Note: the PDK is modified. The flow below ran on IHP SG13G2 with a modified .lib file, in which the cells' delays, pin capacitances and power were randomly rescaled. The results are therefore not those of the original IHP SG13G2. The other PDK files (.lef, .gds, wire RC) are unchanged.

$ cat src/rtl/regbank_wr_arbiter_if.sv
// Bundle for the writeback requesters and the register-bank write port.
// With WR_FWD_EN defined it also carries the same-cycle forwarding copy of the accepted write.
interface regbank_wr_arbiter_if #(
  parameter int NUMREQ    = 2,
  parameter int NUMREGS   = 32,
  parameter int DATAWIDTH = 32
);
  localparam int AW  = (NUMREGS > 1) ? $clog2(NUMREGS) : 1;
  localparam int IDW = (NUMREQ > 1) ? $clog2(NUMREQ) : 1;

  logic [NUMREQ-1:0]           req_valid_i;
  logic [NUMREQ-1:0]           req_ready_o;
  logic [NUMREQ-1:0]           req_lock_i;
  logic [NUMREQ*AW-1:0]        req_addr_i;
  logic [NUMREQ*DATAWIDTH-1:0] req_data_i;
  logic                        we_o;
  logic [AW-1:0]               waddr_o;
  logic [DATAWIDTH-1:0]        wdata_o;
  logic [IDW-1:0]              gnt_id_o;
  logic                        busy_o;
`ifdef WR_FWD_EN
  logic                        fwd_valid_o;
  logic [AW-1:0]               fwd_addr_o;
  logic [DATAWIDTH-1:0]        fwd_data_o;
`endif

  // Requester side / bank-port observer
  modport master (
    output req_valid_i, req_lock_i, req_addr_i, req_data_i,
    input  req_ready_o, we_o, waddr_o, wdata_o, gnt_id_o, busy_o
`ifdef WR_FWD_EN
    , input fwd_valid_o, fwd_addr_o, fwd_data_o
`endif
  );

  // Arbiter side
  modport slave (
    input  req_valid_i, req_lock_i, req_addr_i, req_data_i,
    output req_ready_o, we_o, waddr_o, wdata_o, gnt_id_o, busy_o
`ifdef WR_FWD_EN
    , output fwd_valid_o, fwd_addr_o, fwd_data_o
`endif
  );
endinterface

$ cat src/rtl/regbank_wr_arbiter.sv
// Round-robin arbiter with lockable grants in front of the single register-bank write port.
// Optional macro WR_FWD_EN adds a combinational bypass copy of the write accepted this cycle.
module regbank_wr_arbiter #(
  parameter int NUMREQ    = 2,
  parameter int NUMREGS   = 32,
  parameter int DATAWIDTH = 32
) (
  input  logic               clk_i,
  input  logic               rst_ni,
  input  logic               hold_i,
  regbank_wr_arbiter_if.slave bus
);
  localparam int AW  = (NUMREGS > 1) ? $clog2(NUMREGS) : 1;
  localparam int IDW = (NUMREQ > 1) ? $clog2(NUMREQ) : 1;

  typedef enum logic {
    ST_UNLOCKED = 1'b0,
    ST_LOCKED   = 1'b1
  } state_t;

  state_t               state_q, state_d;
  logic [IDW-1:0]       owner_q, owner_d;
  logic [IDW-1:0]       ptr_q, ptr_d;

  logic [IDW:0]         pick_p0;
  logic                 gnt_vld_p0;
  logic [IDW-1:0]       gnt_idx_p0;
  logic [AW-1:0]        sel_addr_p0;
  logic [DATAWIDTH-1:0] sel_data_p0;
  logic                 sel_lock_p0;
  logic                 wr_en_p0;

  logic                 we_p1;
  logic [AW-1:0]        waddr_p1;
  logic [DATAWIDTH-1:0] wdata_p1;
  logic [IDW-1:0]       gnt_id_p1;

  function automatic logic [IDW-1:0] ptr_inc(input logic [IDW-1:0] idx);
    if (int'(idx) >= NUMREQ - 1) return '0;
    return idx + IDW'(1);
  endfunction

  // Returns {found, index} of the first valid requester at or above ptr, wrapping.
  function automatic logic [IDW:0] rr_pick(input logic [NUMREQ-1:0] vld,
                                           input logic [IDW-1:0]    ptr);
    logic           found;
    logic [IDW-1:0] sel;
    int             j;
    found = 1'b0;
    sel   = '0;
    for (int i = 0; i < NUMREQ; i++) begin
      j = int'(ptr) + i;
      if (j >= NUMREQ) j = j - NUMREQ;
      if (!found && vld[j]) begin
        found = 1'b1;
        sel   = j[IDW-1:0];
      end
    end
    return {found, sel};
  endfunction

  // Stage p0: grant selection and operand mux
  always_comb begin
    pick_p0    = rr_pick(bus.req_valid_i, ptr_q);
    gnt_vld_p0 = 1'b0;
    gnt_idx_p0 = '0;
    if (rst_ni && !hold_i) begin
      if (state_q == ST_LOCKED) begin
        // The owner keeps the port even while idle; nobody else may slip in.
        gnt_vld_p0 = bus.req_valid_i[owner_q];
        gnt_idx_p0 = owner_q;
      end else begin
        gnt_vld_p0 = pick_p0[IDW];
        gnt_idx_p0 = pick_p0[IDW-1:0];
      end
    end
  end

  assign sel_addr_p0 = bus.req_addr_i[int'(gnt_idx_p0)*AW +: AW];
  assign sel_data_p0 = bus.req_data_i[int'(gnt_idx_p0)*DATAWIDTH +: DATAWIDTH];
  assign sel_lock_p0 = bus.req_lock_i[gnt_idx_p0];
  assign wr_en_p0    = gnt_vld_p0 && (sel_addr_p0 != '0);

  assign bus.req_ready_o = gnt_vld_p0 ? (NUMREQ'(1) << gnt_idx_p0) : '0;

  always_comb begin
    state_d = state_q;
    owner_d = owner_q;
    ptr_d   = ptr_q;
    if (gnt_vld_p0) begin
      case (state_q)
        ST_UNLOCKED: begin
          ptr_d = ptr_inc(gnt_idx_p0);
          if (sel_lock_p0) begin
            state_d = ST_LOCKED;
            owner_d = gnt_idx_p0;
          end
        end
        ST_LOCKED: begin
          // Pointer already sits one past the owner from the locking beat.
          if (!sel_lock_p0) state_d = ST_UNLOCKED;
        end
        default: state_d = ST_UNLOCKED;
      endcase
    end
  end

  always_ff @(posedge clk_i or negedge rst_ni) begin
    if (!rst_ni) begin
      state_q <= ST_UNLOCKED;
      owner_q <= '0;
      ptr_q   <= '0;
    end else begin
      state_q <= state_d;
      owner_q <= owner_d;
      ptr_q   <= ptr_d;
    end
  end

  // Stage p1: registered bank write port
  always_ff @(posedge clk_i or negedge rst_ni) begin
    if (!rst_ni) begin
      we_p1     <= 1'b0;
      waddr_p1  <= '0;
      wdata_p1  <= '0;
      gnt_id_p1 <= '0;
    end else begin
      we_p1 <= wr_en_p0;
      if (gnt_vld_p0) begin
        waddr_p1  <= sel_addr_p0;
        wdata_p1  <= sel_data_p0;
        gnt_id_p1 <= gnt_idx_p0;
      end
    end
  end

  assign bus.we_o     = we_p1;
  assign bus.waddr_o  = waddr_p1;
  assign bus.wdata_o  = wdata_p1;
  assign bus.gnt_id_o = gnt_id_p1;
  assign bus.busy_o   = (state_q == ST_LOCKED);

`ifdef WR_FWD_EN
  assign bus.fwd_valid_o = wr_en_p0;
  assign bus.fwd_addr_o  = sel_addr_p0;
  assign bus.fwd_data_o  = sel_data_p0;
`endif

`ifndef SYNTHESIS
  a_ready_onehot : assert property (@(posedge clk_i) disable iff (!rst_ni)
    $onehot0(bus.req_ready_o));
  a_ready_needs_valid : assert property (@(posedge clk_i) disable iff (!rst_ni)
    ((bus.req_ready_o & ~bus.req_valid_i) == '0));
`endif

endmodule

$ cat src/flat_wrapper.sv
// flat-port wrapper written by rule: the top's interface ports become plain ports
module regbank_wr_arbiter_flat 
#(
  parameter int NUMREQ    = 2,
  parameter int NUMREGS   = 32,
  parameter int DATAWIDTH = 32
)
  (clk_i, rst_ni, hold_i, bus_req_valid_i, bus_req_lock_i, bus_req_addr_i, bus_req_data_i, bus_req_ready_o, bus_we_o, bus_waddr_o, bus_wdata_o, bus_gnt_id_o, bus_busy_o);
  regbank_wr_arbiter_if #(.NUMREQ(NUMREQ), .NUMREGS(NUMREGS), .DATAWIDTH(DATAWIDTH)) bus_i ();
  input  logic clk_i;
  input  logic rst_ni;
  input  logic hold_i;
  input wire logic [$bits(bus_i.req_valid_i)-1:0] bus_req_valid_i;
  input wire logic [$bits(bus_i.req_lock_i)-1:0] bus_req_lock_i;
  input wire logic [$bits(bus_i.req_addr_i)-1:0] bus_req_addr_i;
  input wire logic [$bits(bus_i.req_data_i)-1:0] bus_req_data_i;
  output wire logic [$bits(bus_i.req_ready_o)-1:0] bus_req_ready_o;
  output wire logic [$bits(bus_i.we_o)-1:0] bus_we_o;
  output wire logic [$bits(bus_i.waddr_o)-1:0] bus_waddr_o;
  output wire logic [$bits(bus_i.wdata_o)-1:0] bus_wdata_o;
  output wire logic [$bits(bus_i.gnt_id_o)-1:0] bus_gnt_id_o;
  output wire logic [$bits(bus_i.busy_o)-1:0] bus_busy_o;
  assign bus_i.req_valid_i = bus_req_valid_i;
  assign bus_i.req_lock_i = bus_req_lock_i;
  assign bus_i.req_addr_i = bus_req_addr_i;
  assign bus_i.req_data_i = bus_req_data_i;
  assign bus_req_ready_o = bus_i.req_ready_o;
  assign bus_we_o = bus_i.we_o;
  assign bus_waddr_o = bus_i.waddr_o;
  assign bus_wdata_o = bus_i.wdata_o;
  assign bus_gnt_id_o = bus_i.gnt_id_o;
  assign bus_busy_o = bus_i.busy_o;
  regbank_wr_arbiter #(.NUMREQ(NUMREQ), .NUMREGS(NUMREGS), .DATAWIDTH(DATAWIDTH)) u_core (.clk_i(clk_i), .rst_ni(rst_ni), .hold_i(hold_i), .bus(bus_i));
endmodule
$ cat config.mk
export PLATFORM = ihp-sg13g2
export DESIGN_NAME = regbank_wr_arbiter_flat
export DESIGN_NICKNAME = d
export VERILOG_FILES = /design/src/rtl/regbank_wr_arbiter_if.sv /design/src/rtl/regbank_wr_arbiter.sv /design/src/flat_wrapper.sv
export SDC_FILE = /design/constraint.sdc
export NUM_CORES = 1
export LEC_CHECK = 0
export BUFFER_PORTS_ARGS = -buffer_cell sg13g2_buf_2
export CORE_UTILIZATION = 50
export CTS_CLUSTER_DIAMETER = 100
export DETAILED_ROUTE_END_ITERATION = 12
export LIB_FILES = /design/modified/sg13g2_stdcell_typ_1p20V_25C.lib
export PLACE_DENSITY_LB_ADDON = 0.05
export SETUP_SLACK_MARGIN = 0.05
export SLEW_MARGIN = 40
export SYNTH_ARGS = -nofsm -noshare
export SYNTH_HDL_FRONTEND = slang
export SYNTH_SLANG_ARGS = --single-unit
$ cat constraint.sdc
create_clock -name clk_i -period 1.06 [get_ports clk_i]
set_input_delay 0.106 -clock clk_i [delete_from_list [all_inputs] [get_ports clk_i]]
set_output_delay 0.106 -clock clk_i [all_outputs]
set_load 0.02 [all_outputs]
$ cat ihp-sg13g2_excerpts/config.mk
# Excerpt of ihp-sg13g2/config.mk
# The design's config.mk overrides what is set with ?=.
export DONT_USE_CELLS += \
sg13g2_lgcp_1 \
sg13g2_sighold \
sg13g2_slgcp_1 \
sg13g2_dfrbp_2
export CORE_MARGIN ?= 17.5
export PLACE_DENSITY ?= 0.65
export MIN_ROUTING_LAYER    ?= Metal2
export MAX_ROUTING_LAYER    ?= Metal5
$ cat ihp-sg13g2_excerpts/tech.lef
# Excerpt of ihp-sg13g2/lef/sg13g2_tech.lef
LAYER Metal2
  TYPE ROUTING ;
  DIRECTION VERTICAL ;
  PITCH 0.48 ;
  WIDTH 0.20 ;
END Metal2
LAYER Metal3
  TYPE ROUTING ;
  DIRECTION HORIZONTAL ;
  PITCH 0.42 ;
  WIDTH 0.20 ;
END Metal3
LAYER Metal4
  TYPE ROUTING ;
  DIRECTION VERTICAL ;
  PITCH 0.48 ;
  WIDTH 0.20 ;
END Metal4
LAYER Metal5
  TYPE ROUTING ;
  DIRECTION HORIZONTAL ;
  PITCH 0.42 ;
  WIDTH 0.20 ;
END Metal5
# Excerpt of ihp-sg13g2/lef/sg13g2_stdcell.lef
SITE CoreSite
  CLASS CORE ;
  SIZE 0.48 BY 3.78 ;
END CoreSite
$ cat ihp-sg13g2_excerpts/setRC.tcl
# Excerpt of ihp-sg13g2/setRC.tcl
# kohm/um and pF/um, for estimates until the routed wires are extracted.
set_layer_rc -layer Metal2 -resistance 2.53519E-03 -capacitance 1.69121E-04
set_layer_rc -layer Metal3 -resistance 1.54329E-03 -capacitance 1.82832E-04
set_layer_rc -layer Metal4 -resistance 6.31424E-04 -capacitance 1.66454E-04
set_layer_rc -layer Metal5 -resistance 6.84051E-04 -capacitance 8.57431E-05
set_wire_rc -signal -resistance 2.07259E-03 -capacitance 1.73072E-04
set_wire_rc -clock -resistance 2.48603E-03 -capacitance 1.44812E-04
$ cat ihp-sg13g2_excerpts/modified/cells.lib
/* Modified .lib (not the original IHP SG13G2 values) */
/* An excerpt, not the whole library; the values are the modified ones that the flow read. It holds,
   for a selection of cell families, the type with the most instances after synthesis of run 1. It
   also covers part of the worst setup path after synthesis of run 1. Delay tables are given for
   some arcs of that path, cut to the rows and columns near its slews and loads. Of an arc's
   conditions, only those that set its delay on the path are kept. Further tables are examples, with
   their first few index points only. Other cells, attributes and tables are omitted. */
/* /design/modified/sg13g2_stdcell_typ_1p20V_25C.lib (modified) */
library (sg13g2_stdcell_typ_1p20V_25C) {
  delay_model : table_lookup;
  capacitive_load_unit (1,pf);
  leakage_power_unit : "1pW";
  time_unit : "1ns";
  voltage_unit : "1V";
  input_threshold_pct_fall : 50;
  input_threshold_pct_rise : 50;
  nom_voltage : 1.2;
  output_threshold_pct_fall : 50;
  output_threshold_pct_rise : 50;
  slew_lower_threshold_pct_fall : 20;
  slew_lower_threshold_pct_rise : 20;
  slew_upper_threshold_pct_fall : 80;
  slew_upper_threshold_pct_rise : 80;
  power_lut_template (POWER_7x7ds1) {
    variable_1 : input_transition_time;
    variable_2 : total_output_net_capacitance;
  }
  lu_table_template (TIMING_DELAY_7x7ds1) {
    variable_1 : input_net_transition;
    variable_2 : total_output_net_capacitance;
  }
  power_lut_template (passive_POWER_7x1ds1) {
    variable_1 : input_transition_time;
  }
  cell (sg13g2_a21o_1) {
    area : 12.7008;
    pin (X) {
      direction : "output";
      function : "((A1*A2)+B1)";
      timing () {
        related_pin : "A2";
        timing_sense : positive_unate;
        timing_type : combinational;
        when : "!B1";
        cell_rise (TIMING_DELAY_7x7ds1) {
          index_1 ("0.0186, 0.0966");
          index_2 ("0.001, 0.0234");
          values ( \
            "0.083844, 0.153725", \
            "0.116732, 0.187033" \
          );
        }
      }
    }
    pin (A1) {
      direction : "input";
      capacitance : 0.00274476;
      rise_capacitance : 0.00273708;
      fall_capacitance : 0.00275244;
    }
    pin (A2) {
      direction : "input";
      capacitance : 0.00283541;
      rise_capacitance : 0.0028799;
      fall_capacitance : 0.00279091;
    }
    pin (B1) {
      direction : "input";
      capacitance : 0.00265795;
      rise_capacitance : 0.00272292;
      fall_capacitance : 0.00259298;
    }
  }
  cell (sg13g2_a21oi_1) {
    area : 9.072;
    cell_leakage_power : 236.967;
    pin (Y) {
      direction : "output";
      function : "!((A1*A2)+B1)";
      internal_power () {
        related_pin : "B1";
        rise_power (POWER_7x7ds1) {
          index_1 ("0.0186, 0.0966, 0.174");
          index_2 ("0.001, 0.0234, 0.039");
          values ( \
            "0.00229297, 0.00275047, 0.00270826", \
            "0.00223219, 0.00249601, 0.00254512", \
            "0.00238965, 0.00241774, 0.00247858" \
          );
        }
      }
    }
    pin (A1) {
      direction : "input";
      capacitance : 0.00304406;
      rise_capacitance : 0.00301578;
      fall_capacitance : 0.00307234;
    }
    pin (A2) {
      direction : "input";
      capacitance : 0.00307998;
      rise_capacitance : 0.00312678;
      fall_capacitance : 0.00303319;
    }
    pin (B1) {
      direction : "input";
      capacitance : 0.00290707;
      rise_capacitance : 0.00297829;
      fall_capacitance : 0.00283587;
    }
  }
  cell (sg13g2_and2_1) {
    area : 9.072;
    cell_leakage_power : 184.397;
    pin (X) {
      direction : "output";
      function : "(A*B)";
      timing () {
        related_pin : "A";
        timing_sense : positive_unate;
        timing_type : combinational;
        cell_rise (TIMING_DELAY_7x7ds1) {
          index_1 ("0.0186, 0.0966");
          index_2 ("0.001, 0.0234, 0.039");
          values ( \
            "0.053701, 0.109416, 0.144816", \
            "0.0797746, 0.136278, 0.171616" \
          );
        }
      }
      internal_power () {
        related_pin : "B";
        rise_power (POWER_7x7ds1) {
          index_1 ("0.0186, 0.0966, 0.174");
          index_2 ("0.001, 0.0234, 0.039");
          values ( \
            "0.00794628, 0.00835555, 0.00835794", \
            "0.00769558, 0.00806195, 0.00815991", \
            "0.00764991, 0.00795531, 0.00799066" \
          );
        }
      }
    }
    pin (A) {
      direction : "input";
      capacitance : 0.00348331;
      rise_capacitance : 0.00348579;
      fall_capacitance : 0.00348081;
    }
    pin (B) {
      direction : "input";
      capacitance : 0.00347448;
      rise_capacitance : 0.00354762;
      fall_capacitance : 0.00340135;
    }
  }
  cell (sg13g2_buf_1) {
    area : 7.2576;
    cell_leakage_power : 207.396;
    pin (X) {
      direction : "output";
      function : "A";
    }
    pin (A) {
      direction : "input";
      capacitance : 0.00291977;
      rise_capacitance : 0.00295762;
      fall_capacitance : 0.00288192;
    }
  }
  cell (sg13g2_buf_2) {
    area : 9.072;
    pin (X) {
      direction : "output";
      function : "A";
      timing () {
        related_pin : "A";
        timing_sense : positive_unate;
        timing_type : combinational;
        cell_rise (TIMING_DELAY_7x7ds1) {
          index_1 ("0.0186, 0.0966");
          index_2 ("0.001, 0.0468");
          values ( \
            "0.0627965, 0.141346", \
            "0.104729, 0.18449" \
          );
        }
      }
    }
    pin (A) {
      direction : "input";
      capacitance : 0.00337885;
      rise_capacitance : 0.00343527;
      fall_capacitance : 0.00332242;
    }
  }
  cell (sg13g2_dfrbpq_1) {
    area : 48.9888;
    cell_leakage_power : 1281.4;
    pin (Q) {
      direction : "output";
      function : "IQ";
      timing () {
        related_pin : "CLK";
        timing_sense : non_unate;
        timing_type : rising_edge;
        cell_fall (TIMING_DELAY_7x7ds1) {
          index_1 ("0.0186, 0.0966");
          index_2 ("0.0234, 0.039, 0.0648");
          values ( \
            "0.161021, 0.187673, 0.231661", \
            "0.190077, 0.216834, 0.2608" \
          );
        }
      }
    }
    pin (CLK) {
      direction : "input";
      capacitance : 0.00368367;
      rise_capacitance : 0.00394924;
      fall_capacitance : 0.00337385;
      internal_power () {
        rise_power (passive_POWER_7x1ds1) {
          index_1 ("0.0186, 0.0966, 0.174");
          values ( \
            "0.00905838, 0.00874161, 0.00876326" \
          );
        }
      }
    }
    pin (D) {
      direction : "input";
      capacitance : 0.00188809;
      rise_capacitance : 0.00187467;
      fall_capacitance : 0.00190153;
    }
    pin (RESET_B) {
      direction : "input";
      capacitance : 0.00676526;
      rise_capacitance : 0.00677846;
      fall_capacitance : 0.00675425;
    }
    ff (IQ,IQN) {
      clear : "RESET_B'";
      clocked_on : "CLK";
      next_state : "D";
    }
  }
  cell (sg13g2_inv_1) {
    area : 5.4432;
    cell_leakage_power : 78.124;
    pin (Y) {
      direction : "output";
      function : "!(A)";
      timing () {
        related_pin : "A";
        timing_sense : negative_unate;
        timing_type : combinational;
        cell_rise (TIMING_DELAY_7x7ds1) {
          index_1 ("0.0186, 0.0966");
          index_2 ("0.001, 0.0234, 0.039");
          values ( \
            "0.0178913, 0.0738603, 0.111479", \
            "0.0346551, 0.11082, 0.149938" \
          );
        }
      }
    }
    pin (A) {
      direction : "input";
      capacitance : 0.00283878;
      rise_capacitance : 0.00289001;
      fall_capacitance : 0.00278755;
    }
  }
  cell (sg13g2_mux2_1) {
    area : 18.144;
    cell_leakage_power : 376.899;
    pin (X) {
      direction : "output";
      function : "(!S*A0)+(S*A1)";
      timing () {
        related_pin : "A0";
        timing_sense : positive_unate;
        timing_type : combinational;
        cell_rise (TIMING_DELAY_7x7ds1) {
          index_1 ("0.0186, 0.0966, 0.174");
          index_2 ("0.001, 0.0234");
          values ( \
            "0.0614324, 0.116346", \
            "0.0890472, 0.144219", \
            "0.107839, 0.163705" \
          );
        }
      }
    }
    pin (A0) {
      direction : "input";
      capacitance : 0.00261372;
      rise_capacitance : 0.00265363;
      fall_capacitance : 0.0025738;
    }
    pin (A1) {
      direction : "input";
      capacitance : 0.00271153;
      rise_capacitance : 0.00275129;
      fall_capacitance : 0.00267178;
    }
    pin (S) {
      direction : "input";
      capacitance : 0.00474729;
      rise_capacitance : 0.00479079;
      fall_capacitance : 0.00470379;
    }
  }
  cell (sg13g2_nand2_1) {
    area : 7.2576;
    pin (Y) {
      direction : "output";
      function : "!(A*B)";
      timing () {
        related_pin : "A";
        timing_sense : negative_unate;
        timing_type : combinational;
        cell_fall (TIMING_DELAY_7x7ds1) {
          index_1 ("0.0966, 0.174, 0.3294");
          index_2 ("0.001, 0.0234");
          values ( \
            "0.032288, 0.101015", \
            "0.0401213, 0.122731", \
            "0.0508337, 0.156865" \
          );
        }
      }
    }
    pin (A) {
      direction : "input";
      capacitance : 0.00360741;
      rise_capacitance : 0.00365955;
      fall_capacitance : 0.00355528;
    }
    pin (B) {
      direction : "input";
      capacitance : 0.00372265;
      rise_capacitance : 0.00387004;
      fall_capacitance : 0.00357525;
    }
  }
  cell (sg13g2_nand2b_1) {
    area : 9.072;
    cell_leakage_power : 257.236;
    pin (Y) {
      direction : "output";
      function : "!(!A_N*B)";
    }
    pin (A_N) {
      direction : "input";
      capacitance : 0.00280272;
      rise_capacitance : 0.00284012;
      fall_capacitance : 0.00276533;
    }
    pin (B) {
      direction : "input";
      capacitance : 0.00378171;
      rise_capacitance : 0.00392964;
      fall_capacitance : 0.0036338;
    }
  }
  cell (sg13g2_nor2_1) {
    area : 7.2576;
    cell_leakage_power : 115.264;
    pin (Y) {
      direction : "output";
      function : "!(A+B)";
      timing () {
        related_pin : "A";
        timing_sense : negative_unate;
        timing_type : combinational;
        cell_rise (TIMING_DELAY_7x7ds1) {
          index_1 ("0.0186, 0.0966, 0.174");
          index_2 ("0.001, 0.0234, 0.039");
          values ( \
            "0.049079, 0.202313, 0.307354", \
            "0.0767644, 0.238727, 0.344122", \
            "0.0918076, 0.270499, 0.377238" \
          );
        }
      }
    }
    pin (A) {
      direction : "input";
      capacitance : 0.00416573;
      rise_capacitance : 0.00412669;
      fall_capacitance : 0.00420478;
    }
    pin (B) {
      direction : "input";
      capacitance : 0.00399911;
      rise_capacitance : 0.00410009;
      fall_capacitance : 0.00389812;
    }
  }
  cell (sg13g2_o21ai_1) {
    area : 9.072;
    cell_leakage_power : 155.767;
    pin (Y) {
      direction : "output";
      function : "!((A1+A2)*B1)";
      timing () {
        related_pin : "A1";
        timing_sense : negative_unate;
        timing_type : combinational;
        cell_rise (TIMING_DELAY_7x7ds1) {
          index_1 ("0.0186, 0.0966");
          index_2 ("0.001, 0.0234, 0.039");
          values ( \
            "0.0507995, 0.169957, 0.251548", \
            "0.0724647, 0.194584, 0.276391" \
          );
        }
      }
    }
    pin (A1) {
      direction : "input";
      capacitance : 0.00441673;
      rise_capacitance : 0.00453808;
      fall_capacitance : 0.00429539;
    }
    pin (A2) {
      direction : "input";
      capacitance : 0.00437619;
      rise_capacitance : 0.00462108;
      fall_capacitance : 0.00413129;
    }
    pin (B1) {
      direction : "input";
      capacitance : 0.00420462;
      rise_capacitance : 0.0043225;
      fall_capacitance : 0.00408673;
    }
  }
}
Results with the modified .lib:
# Use of the excerpt's cells after synthesis of run 1
synth_cell_usage:
  columns: ["lib_cell", "n", "area_um2"]
  rows:
  - ["and2_1", 115, 1043.3]
  - ["a21oi_1", 77, 698.5]
  - ["dfrbpq_1", 42, 2057.5]
  - ["buf_1", 11, 79.8]
  - ["buf_2", 8, 72.6]
  - ["nand2b_1", 4, 36.3]
  - ["o21ai_1", 3, 27.2]
  - ["nor2_1", 3, 21.8]
  - ["inv_1", 2, 10.9]
  - ["mux2_1", 1, 18.1]
  - ["a21o_1", 1, 12.7]
  - ["nand2_1", 1, 7.3]
  - ["other types (15)", 69, 1021.5]
  - ["total", 337, 5107.5]

# Cell delays on the worst setup path before layout of run 1
# Ideal clock, no wire load.
synth_path_start:
  path_type: "reg-to-output"
  launch_clk_at_ns: 0.0000
synth_path_arcs:
  columns: ["lib_cell", "arc", "edge_in_out", "input_transition_ns", "load_pF", "arc_delay_ns", "t_out_ns"]
  rows:
  - ["dfrbpq_1", "CLK to Q", "rise to fall", 0.0000, 0.0382, 0.1793, 0.1793]
  - ["nand2_2", "B to Y", "fall to rise", 0.0944, 0.0181, 0.0485, 0.2278]
  - ["a21o_1", "A2 to X", "rise to rise", 0.0381, 0.0034, 0.0997, 0.3275]
  - ["buf_2", "A to X", "rise to rise", 0.0300, 0.0153, 0.0935, 0.4210]
  - ["buf_1", "A to X", "rise to rise", 0.0484, 0.0308, 0.1668, 0.5878]
  - ["nand2_1", "A to Y", "rise to fall", 0.1496, 0.0122, 0.0767, 0.6645]
  - ["nor2_1", "A to Y", "fall to rise", 0.0612, 0.0200, 0.1982, 0.8627]
synth_path_end:
  t_arrival_ns: 0.8627
  required_time_ns: 0.9540
  path_slack_ns: 0.0913

Results with the modified .lib:
==> metrics.txt, run 1 <==
slew margin rel.=86.43%; Wirelength per Cell=26.14 um; # IOs=123; number of nets in the layout=606; top-count cell post-synth=and2_1; Fin. Hold Viols=0; largest cells by area after synthesis=dfrbpq_1 40%, and2_1 20%, a21oi_1 14%; total grt overflow=0; global-route wire length before repair=21,100 um; Avg Vias per Cell=5.873; fillcell total=463; Iter 0 DRT Violations=227; syn_area_per_cell=15.16 um^2; dpl cells=494; FF/Latch Area=2061 um^2; clock slew at reported path FFs=0.06 ns; Num CTS Buffers=9; failing checks=setup timing; total of warnings raised by yosys=1; sequential-to-total area share from yosys stat=40.28%; Setup crit start=u_core.bus.busy_o; final core utilization=74.30%; syn nets=418; pin count of the biggest net entering global routing=9; Vias=3,107; Synth top cells by count=115 x and2_1, 77 x a21oi_1, 42 x dfrbpq_1; die area=18,520 um^2; vias in the first global route=3,210; initial antenna violation count=0; Setup TNS=-1.469 ns; routed wire length=13,830 um; PnR Total Power=8.209 mW; row cnt=26; min-delay src=bus_req_addr_i[3]; H-tree depth=3; Worst Path Required=0.95 ns; CTS tree=built; worst min path class=in2reg; pins over their fanout limit=0; Die Height=136.1 um; register bit total from synthesis=42; startpoint type of the worst setup path=flip-flop; DR DRC count=0; final worst slack=-0.09818 ns; Max Clock Skew=0.01065 ns; GRT Overall Usage=10.22%; worst r2r src=u_core.bus.busy_o; total of max-cap violations=0; Post-Layout Cell Count=529; share of cells above drive strength 1=43.29%; Final setup viols=28; post-synth top area cell=dfrbpq_1; n_taps=0; Hold WS=0.07222 ns; Unique masters post-synth=27; count of pins over their slew limit=0; HPWL Detailed=10,680 um; Ant. Diodes=0; outcome=finished with violations; critical path class=reg2out; Final min period=1.158 ns; drt first pass iters=4; static leakage=447.6 nW; kind of end point of the critical path=primary output; CP Max Fanout=4; Placeable Area=9907 um^2; Placer Congestion=0.5284; CTS Sinks=42; RSZ-0062 raised after global routing=yes; cell area after synthesis=5108 um^2; final antenna-violating net count=0; top_reg_cell synth=dfrbpq_1; worst-case clock buffer depth=2; crit share post-route=109.3%; Port Buffers=122; Synth-to-Final Area Change=44.12%; Slew @ Worst Pin=0.3402 ns; top cell type's share of synthesized area=40.28%; initial core utilization=51.56%; critical path arrival=1.05 ns; area taken by multi-input logic gates=2727 um^2; Post-Syn Instances=337; Max Freq=863.4 MHz; Die W=136.1 um; peak supply drop=21.14 mV; worst-skew pair later-pin latency=0.28 ns; root buf cell=buf_4; pwr dens=1115 nW/um^2
## timing repair
item | 4_1_cts | 5_1_grt
setup buffers | 17 | 2
setup endpoints to repair | 16 | 43
pin swaps | 12 | 6
gates resized for setup | 60 | 21
hold buffers | 2 | 1
endpoints found under the hold margin | 1 | 1
## report_power, final
| group | internal (mW) | switching (mW) |
|---|---|---|
| clock network | 0.638 | 0.457 |
| logic | 2.37 | 1.87 |
| registers | 2.55 | 0.318 |
## registers in the layout, summed over array words and instances (netlist names)
name / cells
u_core.bus.wdata_o: 32
u_core.bus.we_o: 1
u_core.bus.busy_o: 1
u_core.ptr_q: 1
u_core.bus.waddr_o: 5
u_core.bus.gnt_id_o: 1
u_core.owner_q: 1
## cell type report
cell class | instances | area share [%]
Sequential cell | 42 | 28.00
Clock buffer | 15 | 2.514
Timing Repair Buffer | 211 | 32.29
Multi-Input combinational cell | 259 | 37.05
Inverter | 2 | 0.1479
## routing by layer
metal / GRT usage [%] / wire length [um] / part of all wire [%]
Metal5: 0 / 0 / 0
Metal3: 14.82 / 5716 / 41
Metal2: 27.47 / 7552 / 55
Metal4: 0.07637 / 556 / 4.0
## cells in the final DEF (no fill, tap or decap)
cell	count
buf_2	151
and2_1	113
a21oi_1	60
dfrbpq_1	40
a221oi_1	38
buf_1	28
buf_8	23
a21oi_2	19
buf_4	18
nor2b_2	3
nand2b_1	3
nand2b_2	3
o21ai_1	3
and2_2	3
dlygate4sd3_1	3
buf_16	3
nand2_2	2
inv_1	2
nor4_1	2
nor2_1	2
dfrbpq_2	2
a21o_1	1
nor2_2	1
and4_1	1
nor3_2	1
mux2_1	1
nor3_1	1
nand4_1	1
a22oi_1	1
## stage by stage
stage | worst slack [ns] | instance area [um^2]
floorplan | 0.09128 | 5108
global placement | -0.01641 | 6485
detailed placement | -0.02936 | 6485
CTS | -0.08482 | 7214
global route | -0.1716 | 7361
finish | -0.09818 | 7361
## critical path: stages, from the launching register on
cell and delay, ns:
dfrbpq_2 0.17, nor2b_2 0.11, a21oi_2 0.12, and2_2 0.13
buf_8 0.08, and2_2 0.08, buf_8 0.08
## cell families after synthesis
| family | Yosys count | synth area share (%) |
|---|---|---|
| compound gates | 122 | 26.04 |
| flops | 42 | 40.28 |
| simple gates | 136 | 24.80 |
| buf+inv | 36 | 8.526 |
| mux | 1 | 0.3552 |
## final timing paths
check                                         end  slack (ns)  cells after the start
max                            bus_req_ready_o[1]        -0.1                      6
min                               u_core.bus.we_o        0.07                      4
max reg2reg                 u_core.bus.wdata_o[8]       -0.07                      9
min reg2reg                u_core.bus.wdata_o[16]        0.23                      2
max in group asynchronous   u_core.bus.wdata_o[7]        0.35                      4
min in group asynchronous            u_core.ptr_q        0.16                      2
Power figures use the tool's default switching activity.
==> inputs of run 2 (changes only) <==
--- a/config.mk
+++ b/config.mk
@@ -11,6 +11,7 @@
 export DETAILED_ROUTE_END_ITERATION = 12
 export LIB_FILES = /design/modified/sg13g2_stdcell_typ_1p20V_25C.lib
 export PLACE_DENSITY_LB_ADDON = 0.05
+export REMOVE_ABC_BUFFERS = 1
 export SETUP_SLACK_MARGIN = 0.05
 export SLEW_MARGIN = 40
 export SYNTH_ARGS = -nofsm -noshare
Results with the modified .lib:
==> run 2 against run 1 <==
The run still ends with setup timing unresolved. Final cell count grew 0.38%. Clock skew down 0.0060 ns. Utilization is 3.0 points lower. Clock power about the same. Sequential cell count is the same. Non-clock buffer count is 2 higher. Die area unchanged. Via count unchanged. Fmax decreased by 0.60%. Register-to-register slack got worse by 0.04 ns. Critical path depth up 3. Critical path type is now reg2reg. Critical endpoint is now u_core.bus.wdata_o[1]. Largest power group unchanged.
==> metrics.txt, run 2 (same netlist as run 1, synthesis figures left out) <==
n_taps=0; kind of end point of the critical path=flip-flop; peak supply drop=11.63 mV; row cnt=26; total of max-cap violations=0; fillcell total=499; pins over their fanout limit=0; Metal2 wire length=7127 um; max reg flops=32; final core utilization=71.34%; r2r setup slk=-0.11 ns; critical path class=reg2reg; CTS Sinks=42; min-delay src=bus_req_valid_i[0]; Metal3 WL=6095 um; GRT Overall Usage=10.18%; Die W=136.1 um; Die Height=136.1 um; count of pins over their slew limit=0; HPWL Detailed=10,900 um; Post-Layout Cell Count=531; outcome=finished with violations; H-tree depth=3; worst min path class=in2reg; Sw Ratio=32.79%; startpoint type of the worst setup path=flip-flop; Final setup viols=17; Metal4 WL=633 um; Metal4 Usage GRT=0.05092%; failing checks=setup timing; number of nets in the layout=608; final antenna-violating net count=0; crit share post-route=109.9%; root buf cell=buf_4; global-route wire length before repair=20,980 um; Seq pwr share=36.1%; Worst Path Required=1.25 ns; Hold WS=0.05019 ns; pin count of the biggest net entering global routing=9; RSZ-0062 raised after global routing=yes; dpl cell area=6579 um^2; slew margin rel.=87.02%; routed wire length=13,860 um; # IOs=123; P_int=5.346 mW; Placeable Area=9907 um^2; worst-case clock buffer depth=2; total grt overflow=0; commonest non-fill, non-tap cell in the layout=buf_2; initial antenna violation count=0; drt first pass iters=4; Logic pwr share=50.1%; initial core utilization=51.56%; Synth-to-Final Area Change=38.37%; final worst slack=-0.1052 ns; Final min period=1.165 ns; Placer Congestion=0.5378; Setup crit start=u_core.ptr_q; Iter 0 DRT Violations=262; Max Freq=858.2 MHz; pre-CTS setup slack=-0.05055 ns; Setup TNS=-1.467 ns; dpl cells=501; Final Cell Area=7067 um^2; worst-skew pair later-pin latency=0.28 ns; clock slew at reported path FFs=0.06 ns; DR DRC count=0; commonest cells after routing, fill and taps aside=146 x buf_2, 114 x and2_1, 77 x a21oi_1; Slew @ Worst Pin=0.3255 ns; Ant. Diodes=0; reg2reg end=u_core.bus.wdata_o[1]; gr busiest metal=Metal2; Metal3 global-route usage=15.67%; worst r2r src=u_core.ptr_q; static leakage=461.8 nW; die area=18,520 um^2; clock share of power=13.7%; PnR Total Power=7.955 mW; Vias=3,107; Max Clock Skew=0.004690 ns; CP Max Fanout=7; critical path arrival=1.35 ns; net switching power=2.608 mW; pwr dens=1126 nW/um^2; CP Capture Point=u_core.bus.wdata_o[1]; Num CTS Buffers=9; Fin. Hold Viols=0; Worst Hold Depth=3; Worst R2R Path Depth=9; Wirelength per Cell=26.09 um; Avg Vias per Cell=5.851; Metal2 Track Usage GR=26.22%; share of cells above drive strength 1=37.48%; CTS tree=built; Port Buffers=122; vias in the first global route=3,248
[run 2: power groups by stage]
stage / registers, mW / clock network, mW / logic, mW
2_1_floorplan: 3.21 / 0 / 1.19
3_3_place_gp: 2.88 / 0 / 3.46
3_5_place_dp: 2.89 / 0 / 3.51
4_1_cts: 2.87 / 1.11 / 3.80
5_1_grt: 2.94 / 1.18 / 4.28
6_report: 2.87 / 1.09 / 3.99
[run 2: repair_timing]
item,in CTS,in global routing
hold buffers,2,1
resized for setup,16,10
setup buffers,7,6
setup endpoints to repair,31,40
endpoints found under the hold margin,1,1
pin swaps,13,15
[run 2: final cells by class]
type / count / area [um^2] / share of cell area [%]
Sequential cell: 42 / 2061 / 29.17
Multi-Input combinational cell: 259 / 2627 / 37.18
Timing Repair Buffer: 213 / 2183 / 30.89
Clock buffer: 15 / 185.1 / 2.619
Inverter: 2 / 10.89 / 0.1540
[run 2: worst min-delay path by stage]
stage | slack (ns) | endpoint
6_report | 0.05 | u_core.ptr_q
5_1_grt | 0.04 | u_core.ptr_q
4_1_cts | 0.007 | u_core.bus.wdata_o[8]
3_5_place_dp | 0.23 | u_core.bus.waddr_o[3]
3_3_place_gp | 0.23 | u_core.bus.wdata_o[21]
2_1_floorplan | 0.18 | u_core.bus.busy_o
[run 2: layer usage]
layer,up-vias,part of all wire (%)
Metal1,1622,-
Metal2,1379,51
Metal3,106,44
Metal4,0,4.6
Metal5,-,0
[run 2: worst max-delay path: stages, from the launching register on]
cell      delay [ns]
dfrbpq_2        0.16
nor2b_2         0.08
o21ai_1         0.10
buf_8           0.12
buf_1           0.10
buf_8           0.09
buf_8           0.10
buf_2           0.10
a221oi_1        0.14
a21oi_1         0.09
